## src/rtl/airlock_sequencer.sv

```systemverilog
// Airlock interlock controller: door sequencing plus pressurize, evacuate and
// dwell countdowns in one tick-enabled block. All outputs are registered.
module airlock_sequencer #(
  parameter int CNT_W       = 4,
  parameter int PRESS_TICKS = 7,
  parameter int EVAC_TICKS  = 8,
  parameter int DWELL_TICKS = 5
) (
  input  logic             clk,
  input  logic             reset,
  input  logic             tick,
  input  logic             evac_cmd,
  input  logic             press_cmd,
  input  logic             inner_req,
  input  logic             outer_req,
  input  logic             occupied,
  output logic             inner_open,
  output logic             outer_open,
  output logic [2:0]       phase,
  output logic [CNT_W-1:0] count,
  output logic             done,
  output logic             reject
);

  localparam logic [2:0] PH_PRESS_IDLE = 3'd0;
  localparam logic [2:0] PH_EVAC       = 3'd1;
  localparam logic [2:0] PH_VAC_IDLE   = 3'd2;
  localparam logic [2:0] PH_DWELL      = 3'd3;
  localparam logic [2:0] PH_PRESS      = 3'd4;

  localparam logic [CNT_W-1:0] CNT_ZERO = {CNT_W{1'b0}};
  localparam logic [CNT_W-1:0] CNT_ONE  = CNT_W'(1);
  localparam logic [CNT_W-1:0] PRESS_LD = CNT_W'(PRESS_TICKS);
  localparam logic [CNT_W-1:0] EVAC_LD  = CNT_W'(EVAC_TICKS);
  localparam logic [CNT_W-1:0] DWELL_LD = CNT_W'(DWELL_TICKS);

  logic [2:0]       phase_r;
  logic [2:0]       phase_nxt_s;
  logic [CNT_W-1:0] count_r;
  logic [CNT_W-1:0] count_nxt_s;
  logic             inner_open_r;
  logic             outer_open_r;
  logic             done_r;
  logic             reject_r;
  logic             inner_nxt_s;
  logic             outer_nxt_s;
  logic             done_nxt_s;
  logic             reject_nxt_s;
  logic             expire_s;

  function automatic logic [CNT_W-1:0] cnt_dec(input logic [CNT_W-1:0] c);
    cnt_dec = (c == CNT_ZERO) ? CNT_ZERO : (c - CNT_ONE);
  endfunction

  // A count of 1 (or a corrupted 0) means this tick finishes the timed state.
  assign expire_s = (count_r <= CNT_ONE);

  // State register: phase and remaining count.
  always_ff @(posedge clk or negedge reset) begin
    if (!reset) begin
      phase_r <= PH_PRESS_IDLE;
      count_r <= CNT_ZERO;
    end else begin
      phase_r <= phase_nxt_s;
      count_r <= count_nxt_s;
    end
  end

  // Next-state logic: transitions, counter loads/decrements, done/reject events.
  always_comb begin
    phase_nxt_s  = phase_r;
    count_nxt_s  = count_r;
    done_nxt_s   = 1'b0;
    reject_nxt_s = 1'b0;
    case (phase_r)
      PH_PRESS_IDLE: begin
        count_nxt_s = CNT_ZERO;
        if (evac_cmd) begin
          if (!inner_req && !inner_open_r) begin
            phase_nxt_s = PH_EVAC;
            count_nxt_s = EVAC_LD;
          end else begin
            reject_nxt_s = 1'b1;
          end
        end else begin
          phase_nxt_s = PH_PRESS_IDLE;
        end
      end
      PH_EVAC: begin
        if (press_cmd) begin
          phase_nxt_s = PH_PRESS;
          count_nxt_s = PRESS_LD;
        end else if (tick) begin
          if (expire_s) begin
            phase_nxt_s = PH_VAC_IDLE;
            count_nxt_s = CNT_ZERO;
            done_nxt_s  = 1'b1;
          end else begin
            count_nxt_s = cnt_dec(count_r);
          end
        end else begin
          count_nxt_s = count_r;
        end
      end
      PH_VAC_IDLE: begin
        count_nxt_s = CNT_ZERO;
        if (press_cmd) begin
          if (!outer_req && !outer_open_r) begin
            if (occupied) begin
              phase_nxt_s = PH_DWELL;
              count_nxt_s = DWELL_LD;
            end else begin
              phase_nxt_s = PH_PRESS;
              count_nxt_s = PRESS_LD;
            end
          end else begin
            reject_nxt_s = 1'b1;
          end
        end else begin
          phase_nxt_s = PH_VAC_IDLE;
        end
      end
      PH_DWELL: begin
        // Someone reaching for the outer door cancels the dwell, even on a tick.
        if (outer_req) begin
          phase_nxt_s = PH_VAC_IDLE;
          count_nxt_s = CNT_ZERO;
        end else if (tick) begin
          if (expire_s) begin
            phase_nxt_s = PH_PRESS;
            count_nxt_s = PRESS_LD;
            done_nxt_s  = 1'b1;
          end else begin
            count_nxt_s = cnt_dec(count_r);
          end
        end else begin
          count_nxt_s = count_r;
        end
      end
      PH_PRESS: begin
        if (evac_cmd) begin
          phase_nxt_s = PH_EVAC;
          count_nxt_s = EVAC_LD;
        end else if (tick) begin
          if (expire_s) begin
            phase_nxt_s = PH_PRESS_IDLE;
            count_nxt_s = CNT_ZERO;
            done_nxt_s  = 1'b1;
          end else begin
            count_nxt_s = cnt_dec(count_r);
          end
        end else begin
          count_nxt_s = count_r;
        end
      end
      default: begin
        phase_nxt_s = PH_PRESS_IDLE;
        count_nxt_s = CNT_ZERO;
      end
    endcase
  end

  // Output logic: a door may only follow its request while staying in its idle phase.
  always_comb begin
    inner_nxt_s = 1'b0;
    outer_nxt_s = 1'b0;
    if ((phase_r == PH_PRESS_IDLE) && (phase_nxt_s == PH_PRESS_IDLE)) begin
      inner_nxt_s = inner_req;
    end else begin
      inner_nxt_s = 1'b0;
    end
    if ((phase_r == PH_VAC_IDLE) && (phase_nxt_s == PH_VAC_IDLE)) begin
      outer_nxt_s = outer_req;
    end else begin
      outer_nxt_s = 1'b0;
    end
  end

  // Output registers: door drives and event strobes.
  always_ff @(posedge clk or negedge reset) begin
    if (!reset) begin
      inner_open_r <= 1'b0;
      outer_open_r <= 1'b0;
      done_r       <= 1'b0;
      reject_r     <= 1'b0;
    end else begin
      inner_open_r <= inner_nxt_s;
      outer_open_r <= outer_nxt_s;
      done_r       <= done_nxt_s;
      reject_r     <= reject_nxt_s;
    end
  end

  assign inner_open = inner_open_r;
  assign outer_open = outer_open_r;
  assign phase      = phase_r;
  assign count      = count_r;
  assign done       = done_r;
  assign reject     = reject_r;

  airlock_sequencer_chk u_chk (
    .clk        (clk),
    .reset      (reset),
    .inner_open (inner_open_r),
    .outer_open (outer_open_r),
    .phase      (phase_r)
  );

endmodule

// Interlock properties for the airlock: doors exclusive, phase code legal.
module airlock_sequencer_chk (
  input logic       clk,
  input logic       reset,
  input logic       inner_open,
  input logic       outer_open,
  input logic [2:0] phase
);

  a_doors_exclusive: assert property (@(posedge clk) disable iff (!reset)
    !(inner_open && outer_open));

  a_phase_legal: assert property (@(posedge clk) disable iff (!reset)
    (phase <= 3'd4));

endmodule

```

## config.mk

```make
export PLATFORM = asap7
export DESIGN_NAME = airlock_sequencer
export DESIGN_NICKNAME = d
export VERILOG_FILES = /design/src/rtl/airlock_sequencer.sv
export SDC_FILE = /design/constraint.sdc
export NUM_CORES = 1
export LEC_CHECK = 0
export ABC_AREA = 1
export BUFFER_PORTS_ARGS = -buffer_cell BUFx4_ASAP7_75t_R
export CAP_MARGIN = 5
export CORE_ASPECT_RATIO = 0.5
export CORE_MARGIN = 1.2
export CORE_UTILIZATION = 40
export CORNER = BC
export DETAILED_ROUTE_END_ITERATION = 16
export GPL_TIMING_DRIVEN = 0
export SYNTH_ARGS = -nofsm -noshare
export SYNTH_HDL_FRONTEND = slang
export SYNTH_HIERARCHICAL = 1
export SYNTH_MINIMUM_KEEP_SIZE = 0
export SYNTH_SLANG_ARGS = --single-unit
```

## constraint.sdc

```tcl
# times in ps, capacitances in fF
create_clock -name clk -period 320 [get_ports clk]
set_clock_uncertainty 15 [all_clocks]
set_input_delay 64 -clock clk [delete_from_list [all_inputs] [get_ports clk]]
set_output_delay 64 -clock clk [all_outputs]
set_load 0.5 [all_outputs]
```

* Word-level counts from Yosys, hierarchy flattened
Cells that the tools add are included.
** Word-level totals
- Word-level logic and storage cells :: 67
- Input bits :: 8
- Output and inout bits :: 11
- Register bits :: 11
** Operators by class
- Reductions and logical operators :: 11
- Add/subtract/negate cells :: 1
- Eq/ne operators :: 6
- Multiplexer cells :: 42
- $lt $le $gt $ge :: 1
** Operator list (number)
- $mux 3 :: 16
- $mux 4 :: 10
- $pmux 4 s5 :: 1
- $pmux 3 s5 :: 1
- $mux 1 :: 11
- $eq 3x2->1 const B :: 3
- $logic_not 3->1 :: 2
- $le 4x1->1 const B :: 1
- $logic_and 1x1->1 :: 4
- $logic_not 1->1 :: 4
- $logic_not 4->1 :: 1
- $sub 4x1->4 const B :: 1
- $eq 3x1->1 const B :: 1
- $eq 3x3->1 const B :: 1
- $ne 3x3->1 const B :: 1
- $pmux 1 s3 :: 1
- $mux 2 :: 1
- $pmux 1 s2 :: 1

* Logic depth before layout (Yosys ltp)
Gate-level depths: netlist of the first run.
- Depth after elaboration :: 8
- Gate-level depth with buffers :: 8
- Depth with buffers taken out :: 7

* Least setup slack after synthesis of the first run
No wires, ideal clock.
- Path kind :: input -> register
- Start :: in tick
- End :: reg count_r[0] (netlist: count[0])
- Slack :: 138.5 ps
- Required time :: 290.0 ps
- Stages :: 7
- Data arrival time :: 151.5 ps
- Setup time :: 15.0 ps
- Cell sequence :: BUFx3 INVx2 NOR2x2 INVx2 OA21x2 NAND2x1 AOI21x1
** On the way
- Word-level cells in the longest chain between the ends :: 3
- Elaborated cells on any way between the ends :: 5
- Those cells by class :: eq/ne (1); mux (4)
** Ends and longest elaborated chain
- start: declaration :: line 11 : input logic tick,
- $mux 4
- $mux 4 (on tied branches)
- $pmux 4 s5
- end signal: assignment :: line 65 : count_r <= count_nxt_s;
- end: declaration :: line 39 : logic [CNT_W-1:0] count_r;
Parallel ways exist; a longest one is shown, timed or not.
A chain may end at the register's enable or synchronous reset.

* Final worst setup path of the first run
- Start :: reg count_r[2] (netlist: count[2])
- End :: out count[2]
** RTL lines
- end: declaration :: line 20 : output logic [CNT_W-1:0] count,
No word-level cell between the ends.

==> summary.txt, run 1 <==
Clock tree
  • TritonCTS clock tree: built
  • Clock latency on the worst-skew pair: 30 ps
  • Root Buffer Master: BUFx2
  • Clk buf depth: 2
  • Post-CTS sizing: 0
  • CTS buffer count: 3
  • Htree depth: 1
  • Clock-pin slew on the worst setup and hold paths: 16 ps
  • Postcts setup bufs: 0
  • CTS Hold Bufs: 0
  • Clock Sinks: 11

Timing
  • Final period utilization: 66.5%
  • Fmax: ~4700 MHz
  • Slew @ Worst Pin: about 59 ps
  • Post-layout minimum cycle time: 213 ps
  • Max-slew violation total from the final report: 0
  • Slew HR: between 80% and 90%
  • Final setup fails: 0
  • Setup ws final: 107 ps
  • RSZ-0062 raised after global routing: false
  • Final hold vios: 0
  • Final TNS setup: 0 ps

Power
  • Max VDD drop: 3.87 mV
  • Leakage: around 10 nW
  • PD cells: 21,800 mW/mm^2
  • Logic pwr share: approximately 66%
  • Clk pwr share: 9.1%
  • Reg power frac: 25.1%
  • Sw power: 0.178 mW
  • Switching share of power: 46.6%
  • Pint: between 0.2 and 0.25 mW

Logic synthesis
  • Cell taking the most area after synthesis: DFFASRHQNx1
  • Synth Instances: between 100 and 150
  • Async SR Flop Fraction: 100%
  • Share of the synthesized area in the top cell type: 29.5%
  • Primary FF master, synth: DFFASRHQNx1
  • Mean Syn Cell Area: 0.123 sq um
  • Count leader, synth: INVx1
  • Post-synthesis sequential area ratio: 29.5%
  • Synth top area cells: DFFASRHQNx1, AOI21x1, NAND2x1, OAI21x1, INVx1
  • Post-synth design cell area: roughly 14 sq um
  • Ys Warns: 32
  • #FFs+latches synth: 11
  • Synth unique cells: 29
  • Synth cell count leaders: INVx1, NAND2x1, AOI21x1, DFFASRHQNx1, NOR2x1

Global route
  • First-pass GRT wire length: 445 microns
  • Total grt overflow: 0
  • Largest net degree at the start of global routing: 12
  • Number of global-route vias before repair: just under 1,000
  • GRT Overall Usage: just over 5%

Worst setup path
  • Worst path max stage delay: 63 ps
  • R2R Path Start: phase[0]
  • Crit-path max FO: 6
  • Critical Path RT: 241 ps
  • Setup crit start: count[2]
  • CP max stage cell: DFFASRHQNx1
  • Critical path class: reg -> out
  • CP Cell Sequence: INVx1 > BUFx4
  • CP Data Arrival Time: 134 ps
  • Crit path capture type: output port
  • Critical path startpoint category: register

Cells and area
  • Layout cell share with drive strength beyond 1: about a third
  • Net count reported at finish: between 150 and 200
  • Multi-input logic area: roughly 8.1 sq um
  • Seq. cell area: 4.17 sq um
  • Non-Filler Instances: 176
  • Syn-to-layout area delta: 23.7%
  • ANT cells: 0
  • # fillers: 200
  • Finished Cell Area: roughly 17 sq um

Detailed routing
  • Via density: 5.73
  • TritonRoute pass-1 iters: 2
  • M2 wire length: around 120 microns
  • Antenna viol nets, final: 0
  • Detailed Route Iter0 Violations: 16
  • Routed M3 length: 109 microns
  • Drt drc: 0
  • Highest metal used: M5
  • Wire length per cell: approximately 1.5 microns
  • M4 WL: about 24 microns
  • WL final: 269 microns
  • DR vias: between 1,000 and 1,500

Flow run
  • Max-Cap Viols: 0

Placed design
  • Setup WS pre-CTS: ~120 ps
  • Routability Congestion: 0.579
  • Post-DP HPWL: ~220 microns
  • Dpl cells: 172
  • Cell Area, Placed: about 17 sq um
  • I/O Buffers: 17

Floorplanning
  • Height of the die: 6.60 microns
  • Die area: 71.3 sq um
  • IO Count: 19
  • Core area: 33.7 sq um
  • Initial Util: 41.9%
  • Horiz. Die Dim: 10.8 microns
  • Cell row count: 15

Outcome
  • Status: completed

Worst hold path
  • Hold WC Path Type: in -> async
-- cell usage in the layout (no fill, tap or decap), types with 2 or more instances in the layout --
cell	n
NOR3x1	2
NOR2x1	9
TIEHIx1	11
INVx1	18
INVx4	2
NOR2x2	3
NAND2x1	12
BUFx3	2
AND3x1	7
AOI21x1	11
BUFx2	5
INVx2	3
OA21x2	3
BUFx4	17
AO21x1	3
AND2x2	6
DFFASRHQNx1	11
NAND3x1	3
OAI21x1	7
-- worst paths after layout --
path / end / slack [ps] / depth (start not counted)
max: count[2] / 107 / 2
min: outer_open / 16 / 1
max reg2reg: count[0] / 130 / 7
min reg2reg: reject / 46 / 2
max in group asynchronous: phase[1] / 260 / 1
min in group clk: inner_open / 34 / 2
-- worst max-delay path: cells and delay by family (launching register included) --
kind                   cells  cell delay [ps]
buffers and inverters      2               41
DFF                        1               63
-- cells by family (layout without fill, tap and decap cells) --
family	count (synthesis)	after routing	synth area share [%]
buffers and inverters	28	49	12.7
AO/OA/AOI/OAI	27	27	21.5
AND/OR/NAND/NOR	48	48	36.0
other	1	11	0.310
flip-flops	11	11	29.5
-- metrics by stage --
stage | util [%] | hold slack (ps) | total power [mW]
floorplan | - | 32.1 | 0.292
global placement | 51.0 | 45.4 | 0.349
detailed placement | 51.0 | 46.2 | 0.348
CTS | 51.8 | 16.5 | 0.384
global route | 51.8 | 14.8 | 0.400
finish | 51.8 | 16.3 | 0.381
-- power groups by stage --
stage	Combinational, mW	Clock [mW]	Sequential, mW
2_1_floorplan	0.197	0	0.0944
3_3_place_gp	0.251	0	0.0972
5_1_grt	0.263	0.0387	0.0973
4_1_cts	0.252	0.0358	0.0959
6_report	0.251	0.0347	0.0957
3_5_place_dp	0.251	0	0.0969
-- layout make-up --
cell class                 count  area share, %
timing repair buffer          17           9.94
inverter                      24           7.35
clock buffer                   4           1.67
tie                           11           2.76
sequential                    11           23.9
tap                           30           5.01
buffer                         4           2.92
multi-input combinational     75           46.4
-- sequential cells by signal (all words and copies together), names as in the netlist --
register / flops
phase: 3
reject: 1
count: 4
done: 1
inner_open: 1
outer_open: 1
-- metal layers --
layer  GRT usage [%]  up-vias
M1                 -      413
M4              2.48       11
M3              8.84       44
M6                 0        0
M7                 0        -
M2              11.8      541
M5              2.11        0
Power figures use the tool's default switching activity.
==> inputs of run 2 (changes only) <==
- clock period: 320 -> 180 ps (I/O delays scaled with it)
==> run 2 against run 1 <==
Compared with the run above:
- first-iteration DRC count is 110% higher
- clock power increased by 80%
- sequential power up 55%
==> summary.txt, run 2 (same netlist as run 1, synthesis figures left out) <==
Outcome
  • Status: completed (unchanged)

Worst setup path
  • Critical path class: reg -> reg (was reg -> out)
  • Crit path capture type: register (was output port)
  • Crit-path max FO: 10 (was 6)
  • Critical path startpoint category: register (unchanged)
  • CP Data Arrival Time: 178 ps (was 134 ps)
  • Critical Path RT: 183 ps (was 241 ps)

Detailed routing
  • Via density: 5.66 (was 5.73)
  • Detailed Route Iter0 Violations: 33 (was 16)
  • DR vias: 1,059 (was 1,009)
  • Drt drc: 0 (unchanged)
  • M4 WL: 26 microns (was 24 microns)
  • Antenna viol nets, final: 0 (unchanged)
  • M2 wire length: 121 microns (was 123 microns)
  • Wire length per cell: 1.48 microns (was 1.53 microns)
  • Routed M3 length: 117 microns (was 109 microns)
  • TritonRoute pass-1 iters: 3 (was 2)
  • WL final: 277 microns (was 269 microns)

Timing
  • Final setup fails: 0 (unchanged)
  • Fmax: ~5700 MHz
  • RSZ-0062 raised after global routing: false (unchanged)
  • Slew @ Worst Pin: 43.1 ps (was 58.8 ps)
  • Final period utilization: between 90% and 100%
  • Setup ws final: 4.77 ps (was 107 ps)
  • Final TNS setup: 0 ps (unchanged)
  • Slew HR: 86.5% (was 81.6%)
  • Post-layout minimum cycle time: 175 ps
  • Final hold vios: 0 (unchanged)
  • Max-slew violation total from the final report: 0 (unchanged)

Clock tree
  • Root Buffer Master: BUFx2 (unchanged)
  • Clock Sinks: 11 (unchanged)
  • TritonCTS clock tree: built (unchanged)
  • CTS buffer count: 3 (unchanged)
  • Clk buf depth: 2 (unchanged)
  • Clock latency on the worst-skew pair: 30 ps (about the same)
  • Htree depth: 1 (unchanged)
  • Clock-pin slew on the worst setup and hold paths: 16 ps (about the same)

Cells and area
  • Most common cell after layout, fill and taps aside: INVx1 (unchanged)
  • Net count reported at finish: 166 (was 155)
  • ANT cells: 0 (unchanged)
  • Layout cell share with drive strength beyond 1: 40.1% (was 34.2%)
  • Max FFs per register: 4 (unchanged)
  • Syn-to-layout area delta: 31.3% (was 23.7%)
  • Commonest non-fill, non-tap cells in the layout: INVx1, BUFx4 (was INVx1, BUFx4, NAND2x1)
  • # fillers: 201 (was 200)

Floorplanning
  • IO Count: 19 (unchanged)
  • Height of the die: 6.60 microns (unchanged)
  • Cell row count: 15 (unchanged)
  • Initial Util: 41.9% (unchanged)
  • Die area: 71.3 sq um (unchanged)
  • Horiz. Die Dim: 10.8 microns (unchanged)
  • Core area: 33.7 sq um (unchanged)

Global route
  • Total grt overflow: 0 (unchanged)
  • Number of global-route vias before repair: 990 (was 962)
  • GRT Overall Usage: 5.27% (was 5.13%)
  • First-pass GRT wire length: 457 microns (was 445 microns)
  • Largest net degree at the start of global routing: 11 (was 12)

Placed design
  • Setup WS pre-CTS: -6.14 ps (was 119 ps)
  • Post-DP HPWL: 217 microns (unchanged)
  • Routability Congestion: 0.579 (unchanged)
  • I/O Buffers: 17 (unchanged)

Power
  • Power Total: 0.737 mW (was 0.381 mW)
  • Leakage: 11.2 nW (was 10.0 nW)
  • PD cells: 39,700 mW/mm^2 (was 21,800 mW/mm^2)
  • Max VDD drop: 7.28 mV (was 3.87 mV)

Flow run
  • Max-Cap Viols: 0 (unchanged)

Worst hold path
  • Hold WC Path Type: in -> reg (was in -> async)
==> run 2: cell count changes in the layout (fill, tap and decap cells not counted) <==
cell	before	now
BUFx3	2	10
BUFx4f	0	1
BUFx4	17	16
INVx1	18	17
BUFx6f	0	1
INVx2	3	4
NAND2x1	12	11
BUFx2	5	7
NAND2x2	1	2
==> run 2: worst paths after layout <==
kind                                   end  startpoint  slack, ps  cells past startpoint
min in group asynchronous       inner_open       reset         11                      3
worst min register to register      reject  outer_open         46                      2
max in group asynchronous       outer_open       reset        108                      4
worst max register to register    count[0]    phase[2]          5                      6
worst max-delay path              count[0]    phase[2]          5                      6
worst min-delay path            inner_open   inner_req          6                      2
==> run 2: per-stage QoR <==
step / instances / hold slack, ps / util [%] / cell area [sq um]
floorplan: 125 / 4.10 / - / 14.6
global placement: 172 / 30.4 / 51.0 / 17.2
detailed placement: 172 / 30.3 / 51.0 / 17.2
CTS: 184 / 4.91 / 54.0 / 18.2
global route: 187 / 3.64 / 55.0 / 18.5
finish: 187 / 5.79 / 55.0 / 18.5
==> run 2: area by class of cell <==
type | instances | area [sq um] | area share (%)
buffer | 4 | 0.525 | 2.83
clock buffer | 4 | 0.292 | 1.57
inverter | 24 | 1.30 | 7.00
multi-input combinational | 75 | 8.16 | 44.1
sequential | 11 | 4.17 | 22.5
tap | 30 | 0.875 | 4.72
tie | 11 | 0.481 | 2.60
timing repair buffer | 28 | 2.73 | 14.7
==> run 2: what timing repair did <==
item	in CTS	in global routing
endpoints found under the hold margin	11	0
gates resized for setup	1	3
setup buffers	5	3
pin swaps	0	3
setup endpoints to repair	8	4
hold buffers	3	0
==> run 2: where the power goes <==
group          internal [mW]  leakage (nW)  switching (mW)
Combinational          0.251          9.91           0.275
Sequential             0.125          1.16          0.0226
Clock                 0.0295         0.174          0.0328
Total                  0.406          11.2           0.331
==> run 2: worst max-delay path: stages (launching register included) <==
cell	delay [ps]
DFFASRHQNx1	48
BUFx12f	19
INVx8	5
OR4x2	34
NOR2x2	15
NOR3x1	14
AOI21x1	10
==> run 2: routing by layer <==
| metal | part of all wire (%) | vias to the layer above | track usage (%) |
|---|---|---|---|
| M6 | 0 | 0 | 0 |
| M5 | 4.3 | 0 | 2.11 |
| M4 | 9.4 | 11 | 2.54 |
| M7 | 0 | - | 0 |
| M1 | - | 436 | - |
| M3 | 42 | 40 | 9.21 |
| M2 | 44 | 572 | 12.0 |
==> inputs of run 3 (changes only) <==
- PLACE_DENSITY: unset -> 0.64
==> run 3 against run 2 <==
Compared with the run above:
- fmax decreased by 0.44%
- first-iteration DRC count decreased by 73%
- hold slack lost 5.5 ps
- critical path depth is the same
- clock power grew 1%
- sequential share of layout area about the same
- global-route usage is essentially flat
- highest routed layer unchanged
==> summary.txt, run 3 (same netlist as run 1, synthesis figures left out) <==
Power
  • Max VDD drop: 6.90 mV (was 7.28 mV)
  • Sw power: 0.332 mW (was 0.331 mW)
  • Leakage: 11.3 nW (was 11.2 nW)
  • Switching share of power: 44.7% (was 44.9%)
  • PD cells: 40,200 mW/mm^2 (was 39,700 mW/mm^2)
  • Logic pwr share: 72.4% (was 71.4%)
  • Pint: 0.412 mW (was 0.406 mW)
  • Reg power frac: 19.1% (was 20.1%)
  • Clk pwr share: 8.5% (about the same)

Clock tree
  • Root Buffer Master: BUFx2 (unchanged)
  • Htree depth: 1 (unchanged)
  • TritonCTS clock tree: built (unchanged)
  • Clock latency on the worst-skew pair: 30 ps (about the same)
  • CTS buffer count: 3 (unchanged)
  • Clk buf depth: 2 (unchanged)
  • Clock Sinks: 11 (unchanged)
  • Clock-pin slew on the worst setup and hold paths: 17 ps (was 16 ps)

Placed design
  • Post-DP HPWL: 221 microns (was 217 microns)
  • I/O Buffers: 17 (unchanged)
  • Setup WS pre-CTS: -5.47 ps (was -6.14 ps)
  • Routability Congestion: 0.564 (was 0.579)

Timing
  • Max-slew violation total from the final report: 0 (unchanged)
  • Fmax: 5680 MHz (was 5710 MHz)
  • Slew HR: 89.5% (was 86.5%)
  • Slew @ Worst Pin: 33.6 ps (was 43.1 ps)
  • Post-layout minimum cycle time: 176 ps (was 175 ps)
  • RSZ-0062 raised after global routing: true (was false)
  • Final hold vios: 0 (unchanged)
  • Setup ws final: 3.99 ps (was 4.77 ps)
  • Final setup fails: 0 (unchanged)
  • Final period utilization: 97.8% (was 97.3%)
  • Min Hold Slack: 0.335 ps (was 5.79 ps)

Detailed routing
  • Drt drc: 0 (unchanged)
  • Via density: 5.82 (was 5.66)
  • Antenna viol nets, final: 0 (unchanged)
  • TritonRoute pass-1 iters: 2 (was 3)
  • Wire length per cell: 1.51 microns (was 1.48 microns)
  • Detailed Route Iter0 Violations: 9 (was 33)
  • Routed M3 length: 119 microns (was 117 microns)
  • DR vias: 1,083 (was 1,059)
  • M2 wire length: 128 microns (was 121 microns)
  • Highest metal used: M5 (unchanged)
  • WL final: 281 microns (was 277 microns)
  • M4 WL: 20 microns (was 26 microns)

Floorplanning
  • Die area: 71.3 sq um (unchanged)
  • IO Count: 19 (unchanged)
  • Horiz. Die Dim: 10.8 microns (unchanged)
  • Height of the die: 6.60 microns (unchanged)
  • Cell row count: 15 (unchanged)
  • Initial Util: 41.9% (unchanged)
  • Core area: 33.7 sq um (unchanged)

Cells and area
  • ANT cells: 0 (unchanged)
  • Layout cell share with drive strength beyond 1: 39.1% (was 40.1%)
  • Most common cell after layout, fill and taps aside: INVx1 (unchanged)
  • Syn-to-layout area delta: 31.1% (was 31.3%)
  • Max FFs per register: 4 (unchanged)
  • Commonest non-fill, non-tap cells in the layout: INVx1, BUFx4 (unchanged)
  • Net count reported at finish: 165 (was 166)

Worst setup path
  • Critical path destination: count[0] (unchanged)
  • CP Data Arrival Time: 179 ps (was 178 ps)
  • Worst path max stage delay: 48 ps (about the same)
  • CP max stage cell: DFFASRHQNx1 (unchanged)
  • Setup crit start: phase[2] (unchanged)
  • Critical Path RT: 183 ps (about the same)
  • Crit path capture type: register (unchanged)
  • R2R Path Start: phase[2] (unchanged)
  • R2R cell count: 6 (unchanged)
  • Reg2reg end: count[0] (unchanged)
  • Critical path startpoint category: register (unchanged)
  • Critical path class: reg -> reg (unchanged)
  • CP Cell Sequence: BUFx12f > INVx8 > OR4x2 > NOR2x2 > NOR3x1 > AOI21x1 (unchanged)
  • Flop2flop setup slack: 4 ps (was 5 ps)
  • Crit-path max FO: 10 (unchanged)

Flow run
  • Max-Cap Viols: 0 (unchanged)

Global route
  • Largest net degree at the start of global routing: 12 (was 11)
  • First-pass GRT wire length: 459 microns (was 457 microns)
  • Total grt overflow: 0 (unchanged)
  • Number of global-route vias before repair: 987 (was 990)
  • GRT Overall Usage: 5.23% (was 5.27%)

Outcome
  • Status: completed (unchanged)

Worst hold path
  • Hold WC Path Type: in -> async (was in -> reg)
[run 3: cell count changes in the layout (fill, tap and decap cells not counted), sizes merged]
cell	delta
BUF	-1
[run 3: final cells by class]
type / count / area (sq um)
clock buffers: 4 / 0.292
well taps: 30 / 0.875
inverters: 24 / 1.28
tie cells: 11 / 0.481
repair buffers: 27 / 2.71
fillers: 202 / 15.2
multi-input cells: 75 / 8.16
flip-flops and latches: 11 / 4.17
plain buffers: 4 / 0.525
[run 3: routing by layer]
| metal | vias to the layer above | track usage [%] |
|---|---|---|
| M1 | 433 | - |
| M2 | 592 | 12.8 |
| M3 | 45 | 9.03 |
| M4 | 13 | 1.90 |
| M5 | 0 | 1.80 |
| M6 | 0 | 0 |
| M7 | - | 0 |
[run 3: worst min-delay path by stage]
stage               slack (ps)          to
floorplan                    4    count[0]
global placement            30  inner_open
detailed placement          30  inner_open
CTS                        0.4  inner_open
global route               0.4  inner_open
finish                     0.3  inner_open
[run 3: timing repair]
item | in CTS | in global routing
gates resized for setup | 0 | 2
endpoints found under the hold margin | 11 | 0
setup endpoints to repair | 8 | 5
hold buffers | 1 | 0
pin swaps | 0 | 5
setup buffers | 6 | 3
[run 3: critical path, delay by kind of cell, from the launching register on]
family / cells / cell delay (ps)
simple gates: 3 / 64
flops: 1 / 48
buf+inv: 2 / 24
compound gates: 1 / 10
[run 3: power groups by stage]
stage | Clock [mW] | Sequential, mW | Combinational, mW
after floorplan | 0 | 0.168 | 0.350
after CTS | 0.0639 | 0.142 | 0.518
final | 0.0630 | 0.142 | 0.539
after detailed placement | 0 | 0.172 | 0.447
after global placement | 0 | 0.173 | 0.446
after global routing | 0.0671 | 0.144 | 0.564
[run 3: through the flow]
stage | setup TNS [ps] | instances | util [%] | total power, mW | cell area, sq um
6_report | 0 | 186 | 54.9 | 0.744 | 18.5
5_1_grt | -1.46 | 186 | 54.9 | 0.775 | 18.5
4_1_cts | 0 | 183 | 53.9 | 0.723 | 18.2
3_5_place_dp | -12.2 | 172 | 51.0 | 0.620 | 17.2
3_3_place_gp | -15.6 | 172 | 51.0 | 0.619 | 17.2
2_1_floorplan | 0 | 125 | - | 0.518 | 14.6
